`config.mk`:
```
export PLATFORM = asap7
export DESIGN_NAME = dw_add_pipe
export DESIGN_NICKNAME = d
export VERILOG_FILES = /design/src/rtl/dw_add_pipe.sv
export SDC_FILE = /design/constraint.sdc
export NUM_CORES = 1
export LEC_CHECK = 0
export ABC_AREA = 1
export ABC_CLOCK_PERIOD_IN_PS = 351
export BUFFER_PORTS_ARGS = -buffer_cell BUFx4_ASAP7_75t_R
export CAP_MARGIN = 20
export CORE_MARGIN = 1
export CORE_UTILIZATION = 35
export CORNER = TC
export CTS_BUF_LIST = BUFx16f_ASAP7_75t_R
export DETAILED_ROUTE_END_ITERATION = 10
export GPL_TIMING_DRIVEN = 0
export SLEW_MARGIN = 10
export SYNTH_ARGS = -nofsm -noshare
export SYNTH_HDL_FRONTEND = slang
export SYNTH_SLANG_ARGS = --single-unit
```
`constraint.sdc`:
```
# times in ps, capacitances in fF
create_clock -name CLK -period 351 [get_ports CLK]
set_input_delay 70.2 -clock CLK [delete_from_list [all_inputs] [get_ports CLK]]
set_output_delay 70.2 -clock CLK [all_outputs]
set_load 3 [all_outputs]
```
`src/rtl/dw_add_pipe.sv`:
```
// rtl/dw_add_pipe.sv - pipelined add/sub/inc/pass unit, carry chain split into STAGES segments
// Optional saturation when DW_ADD_PIPE_SAT_EN is defined.
module dw_add_pipe #(
  parameter int WIDTH  = 8,
  parameter int STAGES = 2
) (
  input  logic             CLK,
  input  logic             RST,
  input  logic [WIDTH-1:0] A,
  input  logic [WIDTH-1:0] B,
  input  logic             CI,
  input  logic [1:0]       MODE,
  input  logic             IN_VALID,
  output logic             IN_READY,
  output logic [WIDTH-1:0] SUM,
  output logic             CO,
  output logic             OUT_VALID,
  input  logic             OUT_READY
`ifdef DW_ADD_PIPE_SAT_EN
  ,
  input  logic             SAT
`endif
);
  localparam int SEG = WIDTH / STAGES;

  logic             stall;
  logic [WIDTH-1:0] in_b;
  logic             in_c;

  assign stall    = OUT_VALID & ~OUT_READY;
  assign IN_READY = ~RST & ~stall;

  // Every mode is reduced to A + in_b + in_c; PASS adds zero so CO stays 0.
  always_comb begin
    in_b = '0;
    in_c = 1'b0;
    case (MODE)
      2'b00: begin in_b = B;  in_c = CI;   end
      2'b01: begin in_b = ~B; in_c = 1'b1; end
      2'b10: in_c = 1'b1;
      default: ;
    endcase
  end

`ifdef DW_ADD_PIPE_SAT_EN
  logic in_shi, in_slo;
  assign in_shi = SAT & ~MODE[0];
  assign in_slo = SAT & (MODE == 2'b01);
`endif

  for (genvar k = 0; k < STAGES; k++) begin : g_stg
    // Stage k consumes the low SEG bits of sb; the remaining upper B bits travel on.
    localparam int BW = WIDTH - k * SEG;
    logic [WIDTH-1:0] sx, nx, x_q;
    logic [BW-1:0]    sb;
    logic             sc, sv, c_q, v_q;
    logic [SEG:0]     seg;
`ifdef DW_ADD_PIPE_SAT_EN
    logic             shi, slo;
`endif

    if (k == 0) begin : g_src
      assign sx = A;
      assign sb = in_b;
      assign sc = in_c;
      assign sv = IN_VALID & IN_READY;
`ifdef DW_ADD_PIPE_SAT_EN
      assign shi = in_shi;
      assign slo = in_slo;
`endif
    end else begin : g_src
      assign sx = g_stg[k-1].x_q;
      assign sb = g_stg[k-1].g_fwd.b_q;
      assign sc = g_stg[k-1].c_q;
      assign sv = g_stg[k-1].v_q;
`ifdef DW_ADD_PIPE_SAT_EN
      assign shi = g_stg[k-1].g_fwd.shi_q;
      assign slo = g_stg[k-1].g_fwd.slo_q;
`endif
    end

    assign seg = {1'b0, sx[k*SEG +: SEG]} + {1'b0, sb[SEG-1:0]} + {{SEG{1'b0}}, sc};

    always_comb begin
      nx = sx;
      nx[k*SEG +: SEG] = seg[SEG-1:0];
`ifdef DW_ADD_PIPE_SAT_EN
      if (k == STAGES - 1) begin
        if (shi & seg[SEG])  nx = '1;
        if (slo & ~seg[SEG]) nx = '0;
      end
`endif
    end

    always_ff @(posedge CLK) begin
      if (RST) begin
        x_q <= '0;
        c_q <= 1'b0;
        v_q <= 1'b0;
      end else if (!stall) begin
        x_q <= nx;
        c_q <= seg[SEG];
        v_q <= sv;
      end
    end

    if (k < STAGES - 1) begin : g_fwd
      logic [BW-SEG-1:0] b_q;
`ifdef DW_ADD_PIPE_SAT_EN
      logic shi_q, slo_q;
`endif
      always_ff @(posedge CLK) begin
        if (RST) begin
          b_q <= '0;
`ifdef DW_ADD_PIPE_SAT_EN
          shi_q <= 1'b0;
          slo_q <= 1'b0;
`endif
        end else if (!stall) begin
          b_q <= sb[BW-1:SEG];
`ifdef DW_ADD_PIPE_SAT_EN
          shi_q <= shi;
          slo_q <= slo;
`endif
        end
      end
    end
  end

  assign SUM       = g_stg[STAGES-1].x_q;
  assign CO        = g_stg[STAGES-1].c_q;
  assign OUT_VALID = g_stg[STAGES-1].v_q;

endmodule

```
# [Word level (Yosys, flattened, before mapping)]
# Index checks and enable logic that the tools add are counted.
[word_totals] reg_bits=24 in_bits=23 output_inout_bits=11 wordCells=24
[op_classes] n_addsub=4 n_eq_ne=2 muxes=2 bitwise=7 reduce_logical=2
[ops] op="$pmux W8 S2" count=1
[ops] op="$add A4 B4 Y5" count=2
[ops] op="$add A5 B1 Y5" count=2
[ops] op="$not A8 Y8" count=1
[ops] op="$and A1 B1 Y1" count=3
[ops] op="$not A1 Y1" count=3
[ops] op="$eq A2 B1 Y1 const B" count=1
[ops] op="$eq A2 B2 Y1 const B" count=1
[ops] op="$logic_not A2 Y1" count=1
[ops] op="$pmux W1 S2" count=1
[ops] op="$reduce_or A2 Y1" count=1

# [Depth between registers and ports, before layout]
[depth] word_depth=5 mapped_depth=12 mapped_depth_nobuf=11

# [Worst setup path before layout]
# OpenSTA, ideal clock, no wires.
[synth_timing] path_kind="input to register" startpoint="input MODE[0]" endpoint="register g_stg[0].x_q[3]" setup_ps=20.7 arrival_ps=281.4 required_ps=330.3 slack_ps=49.0 cell_stages=11 path_buffers=1 path_cell_list="BUFx12f NOR2x2 AND2x2 AO21x1 FAx1 INVx1 NAND2x1 OAI21x1 AOI21x1 AOI21x1 AOI21x1"
[synth_via] elab_chain_cells=4 word_cells_on_any_way=8 cone_classes="add/sub: 2; eq/ne: 2; mux: 2; reduce/logical: 2"
[synth_rtl] element="start, declared" line="12" rtl="input logic [1:0] MODE,"
[synth_rtl] element="$eq A2 B1 Y1, or another cell as far along" line="37" rtl="case (MODE)"
[synth_rtl] element="$pmux W8 S2 or $reduce_or A2 Y1 (tied branches)"
[synth_rtl] element="$add A4 B4 Y5 or $pmux W1 S2 (tied branches)" line="82, 37"
[synth_rtl] element="$add A5 B1 Y5 *" line="82" rtl="assign seg = {1'b0, sx[k*SEG +: SEG]} + {1'b0, sb[SEG-1:0]} + {{SEG{1'b0}}, sc};"
[synth_rtl] element="end signal, assigned" line="101" rtl="x_q <= nx;"
[synth_rtl] element="end, declared" line="54" rtl="logic [WIDTH-1:0] sx, nx, x_q;"
# Mark *: on every way between the ends. The rest lies on a longest branch, timed or not.
# A chain may end at the register's enable or synchronous reset.

# [Worst setup path in the final report]
[layout_timing] startpoint="input MODE[1]" endpoint="register g_stg[0].x_q[3]"
# The elaborated chain is that of the path after synthesis.

==> key figures <==
Synth
  • Flops & latches, synth: 24
  • Mapped Area: approximately 20 um^2
  • Cell taking the most area after synthesis: DFFHQNx1
  • Synth Net Count: about 190
  • Syn Area/Cell: between 0.1 and 0.15 um^2
  • Synth top area cells: DFFHQNx1, AO22x1, INVx1
  • Synth top area share: a little over a third
  • Ys flop type: DFFHQNx1
  • Post-synth ARST share: 0%
  • Post-synth cell types: 25
  • Sequential area share after synthesis: about a third
  • Post-Syn Instances: ~160
  • YS warnings: 1
  • Most common cell in the netlist: INVx1
  • Top cells by count, synth: INVx1, DFFHQNx1, AO22x1

Clock tree
  • H-tree Lvls: 1
  • CTS Root Cell: BUFx16f
  • Setup Buffers After CTS: 0
  • Skew-Pair Late Insertion Delay: between 30 and 40 ps
  • Clock buffer count from CTS: 3
  • Max Root-Sink Buffers: 2
  • Clk sinks: 24
  • Cts repair resizes: 0
  • TritonCTS clock tree: done
  • # hold bufs at CTS: 0
  • Worst-path clk slew: about 11 ps

Layout
  • Post-route non-filler standard cell count: about 250
  • Post-layout util: a little under half
  • Syn-to-layout area delta: 29.5%
  • Final net count: around 220
  • Layout cell share with drive strength beyond 1: 30.2%
  • Final instance area: between 20 and 30 um^2
  • ANT cells: 0

GRT
  • Vias in the first global route: 1,298
  • Largest net degree at the start of global routing: 14
  • GRT Resource Usage Total: roughly 4.7%
  • First-pass GRT wire length: 557 um
  • GRT overflow: 0

Run status
  • Status: finished, final reports clean

Drt
  • Total number of vias: around 1,300
  • M3 wire length: between 150 and 200 um
  • Residual DRC: 0
  • Starting DRC count in detailed routing: 19
  • Vias per cell: 5.23
  • Wire per inst: 1.29 um
  • DRT antenna net count: 0
  • Routed WL: 317 um
  • M2 wire length: 124 um
  • DRT Pass-1 Iters: 2
  • DR WL M4: approximately 24 um

Setup path
  • Setup CP Type: input port to flop
  • Critical Path RT: approximately 380 ps
  • CP Buf/Inv Count: 4
  • Top cell family by delay on the critical path: buffers and inverters
  • CP startpoint kind: input port
  • Crit path largest cell delay: 38 ps
  • CP cell instances: BUFx4 > BUFx12f > NOR2x2 > AND2x2 > AO21x1 > FAx1 > INVx1 > NOR2x1 > INVx1 > NAND3x1 > AOI21x1 > OAI21x1 > AOI21x1
  • Crit Path Max Fanout: 10
  • Crit path capture type: flop
  • Critical Path AT: around 330 ps
  • CP max stage cell: FAx1

Placement
  • Setup Slack @ Placement: 5.36 ps
  • Placed Cells: between 200 and 250
  • Port bufs: 32
  • GPL Wtd Cong: 0.484
  • DP HPWL: around 280 um
  • Placed cell areas: roughly 25 um^2

Floorplan
  • Die Span X: approximately 9.5 um
  • Rows: 27
  • DIE HEIGHT: 9.53 um
  • Area of the die: 90.8 um^2
  • Initial Util: around 37%
  • Top Ports: 34
  • Core ar.: around 54 um^2

Power and ir drop
  • Leakage: between 20 and 25 nW
  • PwrDens: around 9400 mW/mm^2
  • Tot Pwr: roughly 0.24 mW
  • Peak VDD IR: 2380 uV

Timing
  • Worst slew margin: about four fifths
  • RSZ-0062 raised after global routing: no
  • WHS: about 63 ps
  • Clk_skew: between 2 and 2.5 ps
  • Fmax achieved: 3300 MHz
  • Total negative slack: 0 ps
  • Final setup violation count: 0
  • Fin crit period: a little over 300 ps
  • Worst-Margin Slew: 60.4 ps
  • Slew Viols, Final: 0
  • Tcrit/Tclk final: approximately 86%
  • Final hold viol count: 0
  • Setup ws final: 47.9 ps

Hold path
  • Hold crit path type: flop to flop

Run
  • Maxcap violations: 0
[tightest hold or removal path: stages (launching register included)]
cell and delay (ps):
DFFHQNx1 47, INVx1 9, AO22x1 19
[path summary, 6_finish.rpt]
kind	slack (ps)	to	from	depth (start not counted)
worst max-delay path	48	g_stg[0].x_q[3]	MODE[1]	13
worst min-delay path	63	SUM[1]	SUM[1]	2
worst max register to register	75	SUM[7]	g_stg[0].c_q	10
worst min register to register	63	SUM[1]	SUM[1]	2
[power breakdown]
group / total (mW) / switching (mW) / leakage [nW] / internal, mW
Sequential: 0.0938 / 0.00222 / 5.42 / 0.0916
Combinational: 0.0586 / 0.0297 / 14.1 / 0.0289
Clock: 0.0896 / 0.0296 / 1.59 / 0.0600
[layout by cell type, fill, tap and decap left out, drive strengths merged]
cell type,synthesis,routed
NOR2,5,5
AND2,3,3
AO22,15,15
DFFHQN,24,24
OR2,1,1
AO21,11,11
INV,45,46
NAND2,9,9
OA21,2,2
FA,6,6
NAND3,2,2
AO32,4,4
XNOR2,1,1
AND3,1,1
AOI211,1,1
BUF,7,42
OA211,1,1
OAI21,12,12
AOI21,6,6
[logic make-up (layout without fill, tap and decap cells)]
logic type | count (synthesis) | after routing | synth area share (%)
AOI/OAI and AO/OA | 52 | 52 | 30.2
buffers and inverters | 52 | 88 | 15.8
DFF | 24 | 24 | 35.3
and+or+nand+nor | 21 | 21 | 11.8
adders and majority gates | 6 | 6 | 6.17
xor gates and xnor gates | 1 | 1 | 0.808
[sequential cells by signal, indices dropped and copies added, names as in the netlist]
register / flops
g_stg.x_q: 8
SUM: 8
g_stg.g_fwd.b_q: 4
g_stg.c_q: 1
g_stg.v_q: 1
OUT_VALID: 1
CO: 1
[area by class of cell]
cell class	instances	area, um^2
Fill cell	290	28.6
Multi-Input combinational cell	80	9.71
Sequential cell	24	7.00
Timing Repair Buffer	32	3.27
Inverter	45	2.06
Tap cell	54	1.57
Buffer	7	1.08
Clock buffer	3	0.962
Clock inverter	1	0.0583
[routing by layer]
layer | vias to the layer above | global-route usage, % | share of wire (%)
M1 | 555 | - | -
M2 | 663 | 9.95 | 39
M3 | 54 | 9.53 | 48
M4 | 15 | 1.29 | 7.6
M5 | 0 | 2.11 | 5.0
M6 | 0 | 0 | 0
M7 | - | 0 | 0
No activity file was read; power rests on OpenSTA's default activity.
